$ cat src/rtl/logic_pkg.sv
// Shared opcode encoding and evaluation function for the bitwise logic stage.
package logic_pkg;

    localparam int OP_W   = 3;
    // Evaluation is done at a fixed wide width; callers cast back down to their
    // own operand width, so inversions never leak past the result width.
    localparam int EVAL_W = 32;

    localparam logic [OP_W-1:0] OP_AND   = 3'd0;
    localparam logic [OP_W-1:0] OP_OR    = 3'd1;
    localparam logic [OP_W-1:0] OP_XOR   = 3'd2;
    localparam logic [OP_W-1:0] OP_NAND  = 3'd3;
    localparam logic [OP_W-1:0] OP_NOR   = 3'd4;
    localparam logic [OP_W-1:0] OP_XNOR  = 3'd5;
    localparam logic [OP_W-1:0] OP_NOTA  = 3'd6;
    localparam logic [OP_W-1:0] OP_PASSB = 3'd7;

    function automatic logic [EVAL_W-1:0] logic_eval(
        input logic [OP_W-1:0]   op,
        input logic [EVAL_W-1:0] a,
        input logic [EVAL_W-1:0] b
    );
        logic [EVAL_W-1:0] r;
        case (op)
            OP_AND:   r = a & b;
            OP_OR:    r = a | b;
            OP_XOR:   r = a ^ b;
            OP_NAND:  r = ~(a & b);
            OP_NOR:   r = ~(a | b);
            OP_XNOR:  r = ~(a ^ b);
            OP_NOTA:  r = ~a;
            default:  r = b;
        endcase
        return r;
    endfunction

endpackage

$ cat src/rtl/logic_fifo.sv
// Small synchronous FIFO holding packed result/op/flag words.
// When empty, the output shows the last word popped (0 after reset).
module logic_fifo import logic_pkg::*; #(
    parameter int DW    = 10,
    parameter int DEPTH = 2
) (
    input  logic                     clk,
    input  logic                     rst_n,
    input  logic                     push,
    input  logic [DW-1:0]            push_data,
    input  logic                     pop,
    output logic [DW-1:0]            pop_data,
    output logic [$clog2(DEPTH):0]   count,
    output logic                     full,
    output logic                     empty
);

    localparam int AW = $clog2(DEPTH);
    localparam int CW = AW + 1;

    logic [DW-1:0] mem_q [DEPTH];
    logic [DW-1:0] mem_d [DEPTH];
    logic [AW-1:0] wr_ptr_q, wr_ptr_d;
    logic [AW-1:0] rd_ptr_q, rd_ptr_d;
    logic [CW-1:0] count_q, count_d;
    logic [DW-1:0] hold_q, hold_d;
    logic          push_en;
    logic          pop_en;

    assign full  = (count_q == CW'(DEPTH));
    assign empty = (count_q == '0);
    assign count = count_q;

    // Head word, or the most recently popped word while empty.
    assign pop_data = empty ? hold_q : mem_q[rd_ptr_q];

    // Next-state for pointers, occupancy, storage and the empty-hold register.
    always_comb begin
        push_en  = push && !full;
        pop_en   = pop && !empty;
        mem_d    = mem_q;
        wr_ptr_d = wr_ptr_q;
        rd_ptr_d = rd_ptr_q;
        count_d  = count_q;
        hold_d   = hold_q;
        if (push_en) begin
            mem_d[wr_ptr_q] = push_data;
            wr_ptr_d        = wr_ptr_q + AW'(1);
        end
        if (pop_en) begin
            hold_d   = mem_q[rd_ptr_q];
            rd_ptr_d = rd_ptr_q + AW'(1);
        end
        case ({push_en, pop_en})
            2'b10:   count_d = count_q + CW'(1);
            2'b01:   count_d = count_q - CW'(1);
            default: count_d = count_q;
        endcase
    end

    // Control state registers; cleared by reset.
    always_ff @(posedge clk or negedge rst_n) begin
        if (!rst_n) begin
            wr_ptr_q <= '0;
            rd_ptr_q <= '0;
            count_q  <= '0;
            hold_q   <= '0;
        end else begin
            wr_ptr_q <= wr_ptr_d;
            rd_ptr_q <= rd_ptr_d;
            count_q  <= count_d;
            hold_q   <= hold_d;
        end
    end

    // Storage array; contents are only read while occupied, so no reset.
    always_ff @(posedge clk) begin
        mem_q <= mem_d;
    end

endmodule

$ cat src/rtl/logic_exec_stage.sv
// Registered, handshaked bitwise logic execution stage: one input register
// stage (S1) feeding an output FIFO of results with precomputed flags.
module logic_exec_stage import logic_pkg::*; #(
    parameter int WIDTH = 4,
    parameter int DEPTH = 2,
    parameter int CNT_W = 8
) (
    input  logic              clk,
    input  logic              rst_n,
    input  logic              in_valid,
    output logic              in_ready,
    input  logic [OP_W-1:0]   in_op,
    input  logic [WIDTH-1:0]  in_a,
    input  logic [WIDTH-1:0]  in_b,
    output logic              out_valid,
    input  logic              out_ready,
    output logic [WIDTH-1:0]  out_result,
    output logic [OP_W-1:0]   out_op,
    output logic              out_zero,
    output logic              out_ones,
    output logic              out_parity,
    output logic [CNT_W-1:0]  op_count
);

    localparam int CW = $clog2(DEPTH) + 1;
    localparam int RW = OP_W + 3 + WIDTH;

    logic              s1_valid_q, s1_valid_d;
    logic [OP_W-1:0]   s1_op_q, s1_op_d;
    logic [WIDTH-1:0]  s1_a_q, s1_a_d;
    logic [WIDTH-1:0]  s1_b_q, s1_b_d;
    logic [CNT_W-1:0]  op_count_q, op_count_d;

    logic              accept;
    logic              pop;
    logic [WIDTH-1:0]  eval_res;
    logic              flag_zero;
    logic              flag_ones;
    logic              flag_parity;
    logic [RW-1:0]     push_word;
    logic [RW-1:0]     head_word;
    logic [CW-1:0]     fifo_count;
    logic              fifo_full;
    logic              fifo_empty;
    logic [CW:0]       occupancy;

    // Space for the S1 beat is reserved up front, so S1 can always drain into
    // the FIFO on the next edge. Only registered state feeds in_ready; full is
    // implied by the occupancy test but kept explicit for readability.
    always_comb begin
        occupancy = {1'b0, fifo_count} + {{CW{1'b0}}, s1_valid_q};
        in_ready  = !fifo_full && (occupancy < (CW+1)'(DEPTH));
        accept    = in_valid && in_ready;
        pop       = out_valid && out_ready;
    end

    // S1 capture: loads on accept, otherwise empties (it always drains).
    always_comb begin
        s1_valid_d = accept;
        s1_op_d    = s1_op_q;
        s1_a_d     = s1_a_q;
        s1_b_d     = s1_b_q;
        if (accept) begin
            s1_op_d = in_op;
            s1_a_d  = in_a;
            s1_b_d  = in_b;
        end
    end

    // Evaluate the S1 beat and derive flags at FIFO write time.
    always_comb begin
        eval_res    = WIDTH'(logic_eval(s1_op_q, EVAL_W'(s1_a_q), EVAL_W'(s1_b_q)));
        flag_zero   = (eval_res == '0);
        flag_ones   = &eval_res;
        flag_parity = ^eval_res;
        push_word   = {s1_op_q, flag_zero, flag_ones, flag_parity, eval_res};
    end

    // Completed-operation counter, wraps freely.
    always_comb begin
        op_count_d = op_count_q;
        if (pop) begin
            op_count_d = op_count_q + CNT_W'(1);
        end
    end

    // Stage registers and pop counter.
    always_ff @(posedge clk or negedge rst_n) begin
        if (!rst_n) begin
            s1_valid_q <= 1'b0;
            s1_op_q    <= '0;
            s1_a_q     <= '0;
            s1_b_q     <= '0;
            op_count_q <= '0;
        end else begin
            s1_valid_q <= s1_valid_d;
            s1_op_q    <= s1_op_d;
            s1_a_q     <= s1_a_d;
            s1_b_q     <= s1_b_d;
            op_count_q <= op_count_d;
        end
    end

    logic_fifo #(
        .DW    (RW),
        .DEPTH (DEPTH)
    ) u_fifo (
        .clk       (clk),
        .rst_n     (rst_n),
        .push      (s1_valid_q),
        .push_data (push_word),
        .pop       (pop),
        .pop_data  (head_word),
        .count     (fifo_count),
        .full      (fifo_full),
        .empty     (fifo_empty)
    );

    // Unpack the FIFO head onto the output ports.
    always_comb begin
        out_valid  = !fifo_empty;
        out_op     = head_word[RW-1 -: OP_W];
        out_zero   = head_word[WIDTH+2];
        out_ones   = head_word[WIDTH+1];
        out_parity = head_word[WIDTH];
        out_result = head_word[WIDTH-1:0];
        op_count   = op_count_q;
    end

endmodule
$ cat config.mk
export PLATFORM = ihp-sg13g2
export DESIGN_NAME = logic_exec_stage
export DESIGN_NICKNAME = d
export VERILOG_FILES = /design/src/rtl/logic_pkg.sv /design/src/rtl/logic_fifo.sv /design/src/rtl/logic_exec_stage.sv
export SDC_FILE = /design/constraint.sdc
export NUM_CORES = 1
export LEC_CHECK = 0
export ABC_AREA = 1
export BUFFER_PORTS_ARGS = -buffer_cell sg13g2_buf_2
export CORE_ASPECT_RATIO = 0.6
export CORE_MARGIN = 20
export CORE_UTILIZATION = 35
export CTS_CLUSTER_SIZE = 8
export DETAILED_ROUTE_END_ITERATION = 10
export PLACE_DENSITY = 0.64
export SYNTH_ARGS = -nofsm -noshare
export SYNTH_HDL_FRONTEND = slang
export SYNTH_SLANG_ARGS = --single-unit
$ cat constraint.sdc
create_clock -name clk -period 1.1 [get_ports clk]
set_input_delay 0.055 -clock clk [delete_from_list [all_inputs] [get_ports clk]]
set_output_delay 0.055 -clock clk [all_outputs]
set_load 0.005 [all_outputs]
Yosys cells after proc, flatten, opt, wreduce, memory -nomap -nowiden
Cells that the tools add are included.
{"block": "totals", "reg_bits": 54}
{"block": "classes", "n_addsub": 6, "order_cmp": 4, "eq_ne": 9, "mux": 9, "bitwise_logic": 9, "reduce_logical": 14}
{"op": "two-way mux 10 bit", "count": 5}
{"op": "case mux 4 bit (7 select lines)", "count": 1}
{"op": "bitwise mux 20 bit", "count": 1}
{"op": "inverter 4 bit", "count": 4}
{"op": "demux 10 bit (select 1 bit)", "count": 1}
{"op": "equality test 3 bit (second input constant)", "count": 3}
{"op": "adder 8 x 1 -> 8 bit (second input constant)", "count": 1}
{"op": "equality test 3 x 2 -> 1 bit (second input constant)", "count": 2}
{"op": "logical AND 1 bit", "count": 6}
{"op": "AND 4 bit", "count": 1}
{"op": "equality test 2 bit (second input constant)", "count": 2}
{"op": ">= comparator 2 bit (second input constant)", "count": 2}
{"op": "logical NOT 4 bit", "count": 1}
{"op": "inverter 1 -> 2 bit", "count": 2}
{"op": "OR 4 bit", "count": 1}
{"op": "case mux 2 bit (2 select lines)", "count": 1}
{"op": "AND reduction 4 bit", "count": 1}
{"op": "XOR reduction 4 bit", "count": 1}
{"op": "XOR 4 bit", "count": 1}
{"op": "adder 2 x 1 -> 3 bit", "count": 1}
{"op": "equality test 3 x 1 -> 1 bit (second input constant)", "count": 1}
{"op": "logical NOT 3 bit", "count": 1}
{"op": "< comparator 3 x 2 -> 1 bit (second input constant)", "count": 1}
{"op": "adder 1 bit (second input constant)", "count": 2}
{"op": "other kinds (7)", "count": 8}

Depth between registers and ports, before layout
Gate-level depths: netlist of the first run.
{"block": "logic_depth", "word_depth": 6, "mapped_depth": 13, "ltp_nobuf": 12}

Hierarchy
A second synthesis of the first run with hierarchy kept.
{"block": "unflattened", "cells_unflattened": 328, "hier_area_um2": 5042.2}
{"module": "logic_fifo", "n_inst": 1, "cells_per_inst": 182, "area_per_inst_um2": 2991.9, "seq_area_each_um2": 1665.6}
{"module": "logic_exec_stage", "n_inst": 1, "cells_per_inst": 146, "area_per_inst_um2": 2050.3, "seq_area_each_um2": 979.8}

Worst setup path before layout of the first run
OpenSTA, ideal clock, no wires.
{"block": "synth_path", "path_kind": "register to register", "from": "register s1_op_q[1]", "to": "register u_fifo.mem_q[14] (netlist name)", "setup_time_ns": 0.118, "t_arrival_ns": 0.954, "setup_slack_ns": 0.028, "stages_incl_launch_ff": 12, "period_less_slack_ns": 1.072, "path_cell_list": "dfrbpq_1 > inv_2 > nor2_1 > nand3_1 > nand2_1 > nand2_1 > nor2b_1 > nand2_1 > nand2_1 > nand2_1 > nand3_1 > nand2_1"}
{"block": "synth_via", "elab_chain_len": 4, "elab_cells_between_ends": 10, "classes_between": "6 x eq/ne; 2 x mux; 2 x reduce/logical"}
{"element": "from (decl)", "line": "logic_exec_stage.sv:29", "rtl": "logic [OP_W-1:0] s1_op_q, s1_op_d;"}
{"element": "from (signal assigned)", "line": "logic_exec_stage.sv:97", "rtl": "s1_op_q <= s1_op_d;"}
{"element": "equality test 3 bit (tied with other cells)", "line": "logic_pkg.sv:24", "rtl": "case (op)"}
{"element": "case mux 4 bit (7 select lines) (*)", "line": "logic_pkg.sv:24"}
{"element": "XOR reduction 4 bit (*)", "line": "logic_exec_stage.sv:75", "rtl": "flag_parity = ^eval_res;"}
{"element": "bitwise mux 20 bit (*)", "line": "logic_fifo.sv:47", "rtl": "mem_d[wr_ptr_q] = push_data;"}
{"element": "to (signal assigned)", "line": "logic_fifo.sv:78", "rtl": "mem_q <= mem_d;"}
{"element": "to (decl)", "line": "logic_fifo.sv:21", "rtl": "logic [DW-1:0] mem_q [DEPTH];"}
Every way passes the cells marked *; elsewhere a longest branch is shown, timed or not.
A chain may end at the register's enable or synchronous reset.

Final worst setup path of the first run
{"block": "layout_path", "from": "register s1_op_q[2]", "to": "register u_fifo.mem_q[4] (netlist name)"}
Same word-level chain as after synthesis.

==> metrics, run 1 <==
Fmax achieved=833 MHz; DR WL/cell=21.6 µm; antenna violations before repair=0; xor-xnor portion of the synthesized cell area=3.16%; Final min period=1.20 ns; total iterations of the first detailed-routing run=4; vias in the first global route=2546; Clock Skew=0.00458 ns; period utilization=109%; worst hold path cell count=3; Final WS setup=-0.100 ns; Netlist cell types=24; P_leak=481 nW; latest clock arrival within the worst-skew pair=0.18 ns; Setup TNS Final=-0.494 ns; Horiz. Die Dim=just under 200 µm; endpoints failing setup=10; worst endpoint required time=1.16 ns; row count=23; WL Metal3=4.99 mm; critical path endpoint category=flip-flop; CP Class=flip-flop to flip-flop; Slew @ Worst Pin=0.265 ns; CP Launch Type=flip-flop; Vias/cell=5.33; H-tree levels=3; Post-Route WL=between 9 and 10 mm; Synth warnings=1; Metal4 WL=113 µm; fill count=826; pre-CTS setup slack=-0.190 ns; Post-CTS Hold Fix Bufs=0; final net count=460; max-fanout violation count=0; post-synthesis mux area share=3.95%; register area=2650 µm²; layout cell share with drive strength beyond 1=24.7%; ys flop type=dfrbpq_1; status=complete, but fails checks; diode count=0; clock buffer depth=2; total chip power=9.18 mW; largest family of logic cells by synthesized area=simple AND/OR/NAND/NOR gates; die area=around 26000 µm²; multi-input logic area=around 2200 µm²; Routed Metal2 length=4.48 mm; global route overflow=0; I/O Buffers=34; Final Core Density=46.6%; Worst Path Max Fanout=5; clk sink count=54; Placed Area=5800 µm²; DRT iter0 DRCs=138; Finished Cell Area=6260 µm²; worst hold path type=input pin to flip-flop; GPL Wtd Cong=0.499; DRC violations left=0; synthesized cell area=5050 µm²; largest net degree at the start of global routing=9; Finished Layout Cells=445; simple-gate portion of the synthesized area=23.2%; power density over the cells=between 1000 and 1500 nW/µm²; Core Area=13400 µm²; post-synthesis compound-gate area fraction=a little over a tenth; flops & latches, synth=54; Clock Root Buffer=buf_8; detailed placement HPWL=between 7 and 8 mm; RSZ-0062 raised after global routing=yes; CP arrival=roughly 1.3 ns; highest routed layer=Metal4; ANT nets after route=0; final max-slew violation count=0; Slew HR=about 90%; via count=~2400; initial core utilization=between 30% and 40%; failing checks=setup timing; Total GRT Usage=5.18%; first-pass GRT wire length=15.4 mm; FF-to-FF path depth=13; Hold WS=around 0.050 ns; CTS buffer count=9; Inst Count DP=~430; Die H=133 µm; post-synthesis cell count=between 300 and 400; clock slew at reported path FFs=around 0.030 ns; CTS tree=built; number of I/O pins=35; max-cap violations=0; VDD IR max=14.6 mV; num tapcells=0; Final Hold Fails=0; Mean Syn Cell Area=15.2 µm²; share of the yosys chip area belonging to registers=52.4%; Area Overhead vs Synth=23.8%
==> placed cells by master (no fill, tap or decap), drive strengths merged <==
cell type | netlist | routed
a21oi | 31 | 31
a22oi | 2 | 2
buf | 11 | 103
dfrbpq | 54 | 54
inv | 35 | 37
mux2 | 11 | 11
nand2 | 75 | 75
nand2b | 1 | 1
nand3 | 14 | 14
nor2 | 45 | 45
nor2b | 7 | 7
nor3 | 6 | 6
o21ai | 27 | 27
or2 | 1 | 1
tiehi | 1 | 20
xnor2 | 7 | 7
xor2 | 4 | 4
==> cells in the mapped netlist, types with 3 or more instances <==
cell type	instances	share of area [%]
a21oi_1	31	5.6
buf_1	9	1.3
mux2_1	11	3.9
dfrbpq_1	54	52
inv_1	32	3.4
nor2b_2	3	0.75
nor2b_1	4	0.72
nor2_2	4	0.86
nand2_1	73	10
xnor2_1	7	2.0
nor3_1	5	0.90
o21ai_1	27	4.8
nor2_1	41	5.9
nand3_1	14	2.5
xor2_1	4	1.1
==> cell families after synthesis <==
group,after synthesis
compound gates,60
xor+xnor,11
buf+inv,46
flops,54
mux,11
other cells,1
simple gates,149
==> state kept, by name, indices dropped and copies added, names as in the netlist, 2 cells and up <==
name,cells
u_fifo.mem_q,20
u_fifo.count,2
op_count,8
u_fifo.hold_q,10
s1_op_q,3
s1_b_q,4
s1_a_q,4
==> per-layer routing <==
layer,vias up,track usage (%)
Metal3,19,10.2
Metal5,-,0
Metal2,1044,10.4
Metal1,1308,-
Metal4,0,0.0874
==> final timing paths <==
path,to,slack (ns),start
max,u_fifo.mem_q[4],-0.10,s1_op_q[2]
min,s1_b_q[0],0.05,in_b[0]
max reg2reg,u_fifo.mem_q[4],-0.10,s1_op_q[2]
min reg2reg,op_count[7],0.28,op_count[7]
max in group asynchronous,s1_op_q[2],0.64,rst_n
min in group asynchronous,op_count[1],0.12,rst_n
==> what timing repair did <==
item / CTS / global route
resized for setup: 22 / 25
pin swaps: 6 / 11
setup buffers: 5 / 8
setup endpoints to repair: 19 / 27
==> critical path, cell delays in order, from the launching register on <==
cell	delay [ns]
dfrbpq_2	0.25
inv_8	0.05
buf_1	0.06
nand3_1	0.05
buf_4	0.11
nand2_2	0.05
nand2b_1	0.05
buf_1	0.07
nand3_1	0.10
nand2_2	0.06
nand2_1	0.06
nand2_1	0.05
nand3_1	0.08
nand2_1	0.04
==> final cells by class <==
class | count | share of cell area, %
multi-input combinational | 231 | 35.1
clock inverter | 2 | 0.174
inverter | 35 | 3.34
tie | 20 | 2.32
timing repair buffer | 94 | 13.2
sequential | 54 | 42.4
clock buffer | 9 | 3.39
==> where the power goes <==
group	internal, mW	total [mW]	switching [mW]
logic	1.75	3.78	2.03
registers	3.91	4.32	0.413
clock network	0.608	1.09	0.477
Power figures use the tool's default switching activity.
==> run 2, diff against run 1 <==
==> constraint.sdc (replaced) <==
create_clock -name clk -period 1.1 [get_ports clk]
set_input_delay 0 -clock clk [delete_from_list [all_inputs] [get_ports clk]]
set_output_delay 0 -clock clk [all_outputs]
set_load 0.005 [all_outputs]
==> metrics, run 2 (synthesized netlist as in run 1, its figures left out) <==
CP arrival=1.24 ns (was 1.26 ns); Clock Skew=0.00315 ns (was 0.00458 ns); Die H=133 µm (unchanged); Fmax achieved=844 MHz (was 833 MHz); vias in the first global route=2569 (was 2546); CP Class=flip-flop to flip-flop (unchanged); Clock Root Buffer=buf_8 (unchanged); Worst Path Max Fanout=5 (unchanged); latest clock arrival within the worst-skew pair=0.18 ns (about the same); Worst Hold End=s1_b_q[2] (was s1_b_q[0]); P_leak=473 nW (was 481 nW); most frequent cells in the layout=53 x nand2_1, 49 x dfrbpq_1, 46 x buf_2 (was 56 x nand2_1, 49 x dfrbpq_1, 46 x buf_2); Total GRT Usage=5.00% (was 5.18%); period utilization=108% (was 109%); pre-CTS setup slack=-0.189 ns (was -0.190 ns); clock buffer depth=2 (unchanged); Area Overhead vs Synth=26.5% (was 23.8%); Final min period=1.19 ns (was 1.20 ns); DRT iter0 DRCs=121 (was 138); antenna violations before repair=0 (unchanged); critical path endpoint category=flip-flop (unchanged); first-pass GRT wire length=15.0 mm (was 15.4 mm); layout cell share with drive strength beyond 1=25.0% (was 24.7%); diode count=0 (unchanged); H-tree levels=3 (unchanged); endpoints failing setup=6 (was 10); largest net degree at the start of global routing=9 (unchanged); Horiz. Die Dim=195 µm (unchanged); number of I/O pins=35 (unchanged); reg-to-reg startpoint=s1_op_q[2] (unchanged); GPL Wtd Cong=0.500 (was 0.499); VDD IR max=19.5 mV (was 14.6 mV); max-fanout violation count=0 (unchanged); I/O Buffers=34 (unchanged); Final Hold Fails=0 (unchanged); Final WS setup=-0.0855 ns (was -0.100 ns); worst hold path type=input pin to flip-flop (unchanged); Largest register FFs=20 (unchanged); max-cap violations=0 (unchanged); Finished Layout Cells=452 (was 445); die area=26000 µm² (unchanged); Slew HR=89.5% (was 89.4%); DRC violations left=0 (unchanged); RSZ-0062 raised after global routing=yes (unchanged); status=complete, but fails checks (unchanged); power density over the cells=1430 nW/µm² (was 1470 nW/µm²); Core Area=13400 µm² (unchanged); final net count=467 (was 460); Vias/cell=5.31 (was 5.33); Hold Startpoint=in_b[2] (was in_b[0]); Inst Count DP=423 (was 425); initial core utilization=37.6% (unchanged); clock slew at reported path FFs=0.03 ns (about the same); via count=2399 (was 2371); worst endpoint required time=1.15 ns (was 1.16 ns); flop2flop setup slack=-0.09 ns (was -0.10 ns); ANT nets after route=0 (unchanged); final max-slew violation count=0 (unchanged); Biggest register=u_fifo.mem_q (unchanged); Post-Route WL=9.46 mm (was 9.59 mm); Hold WS=0.0179 ns (was 0.0504 ns); num tapcells=0 (unchanged); CP Launch Type=flip-flop (unchanged); global route overflow=0 (unchanged); row count=23 (unchanged); DR WL/cell=20.9 µm (was 21.6 µm); failing checks=setup timing (unchanged); CTS buffer count=9 (unchanged); worst hold path cell count=2 (was 3); FF-to-FF path depth=10 (was 13); Slew @ Worst Pin=0.263 ns (was 0.265 ns); reg2reg end=u_fifo.mem_q[15] (was u_fifo.mem_q[4]); total iterations of the first detailed-routing run=4 (unchanged); CTS tree=built (unchanged); most common cell after layout, fill and taps aside=nand2_1 (unchanged); clk sink count=54 (unchanged); detailed placement HPWL=7.31 mm (was 7.54 mm)
## run 2: how the worst max path moves through the flow
stage,startpoint,end,depth (start not counted)
2_1_floorplan,s1_op_q[1],u_fifo.mem_q[14],11
3_3_place_gp,s1_op_q[2],u_fifo.mem_q[14],11
3_5_place_dp,s1_op_q[2],u_fifo.mem_q[6],9
4_1_cts,s1_op_q[2],u_fifo.mem_q[14],11
5_1_grt,s1_op_q[2],u_fifo.mem_q[4],11
6_report,s1_op_q[2],u_fifo.mem_q[15],10
## run 2: per-stage QoR
step / cell area [µm²] / power (mW) / TNS, ns / utilization [%]
4_1_cts: 6260 / 8.97 / -0.118 / 46.6
6_report: 6390 / 9.16 / -0.350 / 47.6
5_1_grt: 6390 / 9.76 / -1.15 / 47.6
2_1_floorplan: 5190 / 6.38 / 0 / -
3_3_place_gp: 5780 / 7.60 / -0.887 / 43.0
3_5_place_dp: 5780 / 7.65 / -1.05 / 43.0
## run 2: per-layer routing
metal	up-vias	wire [µm]	track usage, %
Metal5	-	0	0
Metal4	0	83	0
Metal3	18	4870	9.59
Metal2	1056	4510	10.5
Metal1	1325	-	-
## run 2: what timing repair did
item,4_1_cts,5_1_grt
pin swaps,10,12
setup buffers,5,6
hold buffers,9,0
endpoints found under the hold margin,9,0
endpoints found under the setup margin,16,37
resized for setup,21,29
## run 2: worst max-delay path, stage by stage (launching register included)
cell and delay [ns]:
dfrbpq_2 0.23, buf_2 0.10, nor3_2 0.15, nand2_1 0.10
nand2_2 0.04, nand2_2 0.06, nand3_1 0.07, nand2_1 0.08
nor2_1 0.11, nand2_1 0.08, o21ai_1 0.04
## run 2: cell type report
class / count / area (µm²)
fill: 826 / 7040
sequential: 54 / 2650
multi-input combinational: 231 / 2230
timing repair buffer: 101 / 929
clock buffer: 9 / 212
inverter: 35 / 212
tie: 20 / 145
clock inverter: 2 / 10.9
## run 2: power by group
group | switching (mW) | total (mW) | internal [mW]
clock network | 0.472 | 1.08 | 0.608
logic | 2.07 | 3.78 | 1.71
registers | 0.392 | 4.30 | 3.91
total | 2.93 | 9.16 | 6.22
==> run 3, diff against run 2 <==
- CORE_UTILIZATION: 35 -> 29
- PLACE_DENSITY: 0.64 -> 0.56
==> metrics, run 3 (synthesized netlist as in run 1, its figures left out) <==
status=complete, but fails checks (unchanged); failing checks=setup timing (unchanged); Slew HR=90.2% (was 89.5%); Finished Layout Cells=465 (was 452); detailed placement HPWL=7.56 mm (was 7.31 mm); crit-path cells=buf_8, nor2_2, nand2_2, a21oi_2, nor2_2, nor2b_2, xnor2_1, nand2_1, nand3_1, nand2_1 (was buf_2, nor3_2, nand2_1, nand2_2, nand2_2, nand3_1, nand2_1, nor2_1, nand2_1, o21ai_1); max-fanout violation count=0 (unchanged); CP arrival=1.24 ns (about the same); Crit path largest cell delay=0.21 ns (was 0.23 ns); reg-to-reg startpoint=s1_op_q[1] (was s1_op_q[2]); DRC violations left=0 (unchanged); WL Metal3=5.04 mm (was 4.87 mm); endpoints failing setup=6 (unchanged); Core Area=16700 µm² (was 13400 µm²); row count=26 (was 23); clock slew at reported path FFs=0.03 ns (about the same); Clock Root Buffer=buf_8 (unchanged); Die H=142 µm (was 133 µm); most common cell after layout, fill and taps aside=nand2_1 (unchanged); worst hold path cell count=3 (was 2); CTS buffer count=9 (unchanged); Finished Cell Area=6580 µm² (was 6390 µm²); combinational power share=42.2% (was 41.3%); Slew @ Worst Pin=0.245 ns (was 0.263 ns); Int Pwr=6.40 mW (was 6.22 mW); I/O Buffers=34 (unchanged); Clock Skew=0.00450 ns (was 0.00315 ns); Clock Power Share=11.8% (about the same); final net count=480 (was 467); latest clock arrival within the worst-skew pair=0.18 ns (about the same); Biggest register=u_fifo.mem_q (unchanged); clk sink count=54 (unchanged); flop2flop setup slack=-0.08 ns (was -0.09 ns); sequential power share=46.0% (was 46.9%); vias in the first global route=2662 (was 2569); Worst Hold End=s1_op_q[2] (was s1_b_q[2]); critical path endpoint category=flip-flop (unchanged); Routed Metal2 length=4.61 mm (was 4.51 mm); Inst Count DP=429 (was 423); CTS tree=built (unchanged); first-pass GRT wire length=16.0 mm (was 15.0 mm); layout cell share with drive strength beyond 1=24.3% (was 25.0%); fill count=1080 (was 826); Vias/cell=5.20 (was 5.31); Hold Startpoint=in_op[2] (was in_b[2]); largest net degree at the start of global routing=9 (unchanged); Final WS setup=-0.0781 ns (was -0.0855 ns); Post-Route WL=9.71 mm (was 9.46 mm); Sw Share=31.5% (was 32.0%); Total GRT Usage=4.66% (was 5.00%); H-tree levels=3 (unchanged); worst hold path type=input pin to flip-flop (unchanged); reg2reg end=u_fifo.mem_q[4] (was u_fifo.mem_q[15]); VDD IR max=38.4 mV (was 19.5 mV); Area Overhead vs Synth=30.1% (was 26.5%); DRT iter0 DRCs=79 (was 121); CP Launch Type=flip-flop (unchanged); Final min period=1.18 ns (was 1.19 ns); highest routed layer=Metal4 (unchanged); GPL Wtd Cong=0.492 (was 0.500); global route overflow=0 (unchanged); number of I/O pins=35 (unchanged); CP Class=flip-flop to flip-flop (unchanged); final max-slew violation count=0 (unchanged); Final Hold Fails=0 (unchanged); total iterations of the first detailed-routing run=4 (unchanged); RSZ-0062 raised after global routing=yes (unchanged); Horiz. Die Dim=210 µm (was 195 µm); Metal4 WL=57 µm (was 83 µm); antenna violations before repair=0 (unchanged); via count=2417 (was 2399); DR WL/cell=20.9 µm (about the same); FF-to-FF path depth=10 (unchanged); period utilization=107% (was 108%); initial core utilization=30.3% (was 37.6%); Placed Area=5880 µm² (was 5780 µm²); num tapcells=0 (unchanged); clock buffer depth=2 (unchanged); most frequent cells in the layout=58 x nand2_1, 50 x buf_1, 49 x dfrbpq_1 (was 53 x nand2_1, 49 x dfrbpq_1, 46 x buf_2); Largest register FFs=20 (unchanged); Switch Pwr=2.94 mW (was 2.93 mW); diode count=0 (unchanged); power density over the cells=1420 nW/µm² (was 1430 nW/µm²); max-cap violations=0 (unchanged); Worst Path Max Fanout=5 (unchanged); CP max stage cell=dfrbpq_2 (unchanged); die area=29900 µm² (was 26000 µm²); Fmax achieved=849 MHz (was 844 MHz); ANT nets after route=0 (unchanged); worst endpoint required time=1.16 ns (was 1.15 ns); P_leak=666 nW (was 473 nW)
run 3: changes by cell type in the layout (fill, tap and decap cells not counted), sizes merged:
cell / delta
dlygate4sd3: +1
buf: +12
run 3: timing repair:
item                       in CTS  in global routing
hold buffers                   10                  0
pin swaps                      14                 19
hold endpoints to repair       10                  0
setup endpoints to repair      28                 34
gates resized for setup        25                 25
setup buffers                   8                 12
run 3: critical path: cells and delay by family (launching register included):
kind | cells | cell delay [ns]
simple gates | 7 | 0.55
compound gates | 1 | 0.09
buf+inv | 1 | 0.09
flops | 1 | 0.21
xor+xnor | 1 | 0.11
run 3: layer usage:
layer / global-route usage, % / vias to the layer above
Metal4: 0 / 0
Metal5: 0 / -
Metal1: - / 1348
Metal3: 8.78 / 14
Metal2: 9.96 / 1055
run 3: metrics by stage:
| stage | setup TNS (ns) | power, mW | hold slack [ns] | util [%] | setup slack, ns |
|---|---|---|---|---|---|
| floorplan | 0 | 6.38 | 0.0970 | - | 0.0275 |
| detailed placement | -0.896 | 7.82 | 0.180 | 35.2 | -0.188 |
| global placement | -0.737 | 7.75 | 0.179 | 35.2 | -0.166 |
| global route | -0.926 | 10.0 | 0.0254 | 39.4 | -0.171 |
| CTS | -0.134 | 9.25 | 0.0231 | 38.4 | -0.0621 |
| finish | -0.297 | 9.34 | 0.0320 | 39.4 | -0.0781 |
run 3: worst max-delay path by stage:
stage                from               end  slack, ns
2_1_floorplan  s1_op_q[1]  u_fifo.mem_q[14]       0.03
3_3_place_gp   s1_op_q[1]  u_fifo.mem_q[14]      -0.17
3_5_place_dp   s1_op_q[2]   u_fifo.mem_q[4]      -0.19
4_1_cts        s1_op_q[2]   u_fifo.mem_q[4]      -0.06
5_1_grt        s1_op_q[2]  u_fifo.mem_q[14]      -0.17
6_report       s1_op_q[1]   u_fifo.mem_q[4]      -0.08
run 3: power groups by stage:
| stage | sequential [mW] | clock, mW | combinational, mW |
|---|---|---|---|
| after detailed placement | 4.29 | 0 | 3.53 |
| after global routing | 4.38 | 1.21 | 4.44 |
| after global placement | 4.26 | 0 | 3.49 |
| final | 4.30 | 1.10 | 3.94 |
| after CTS | 4.29 | 1.14 | 3.82 |
| after floorplan | 4.16 | 0 | 2.21 |
run 3: final cells by class:
cell class	instances	area (µm²)	share of cell area, %
inverters	35	212	3.23
clock buffers	9	212	3.23
flip-flops and latches	54	2650	40.4
clock inverters	2	10.9	0.166
multi-input cells	231	2200	33.5
repair buffers	114	1140	17.3
tie cells	20	145	2.21
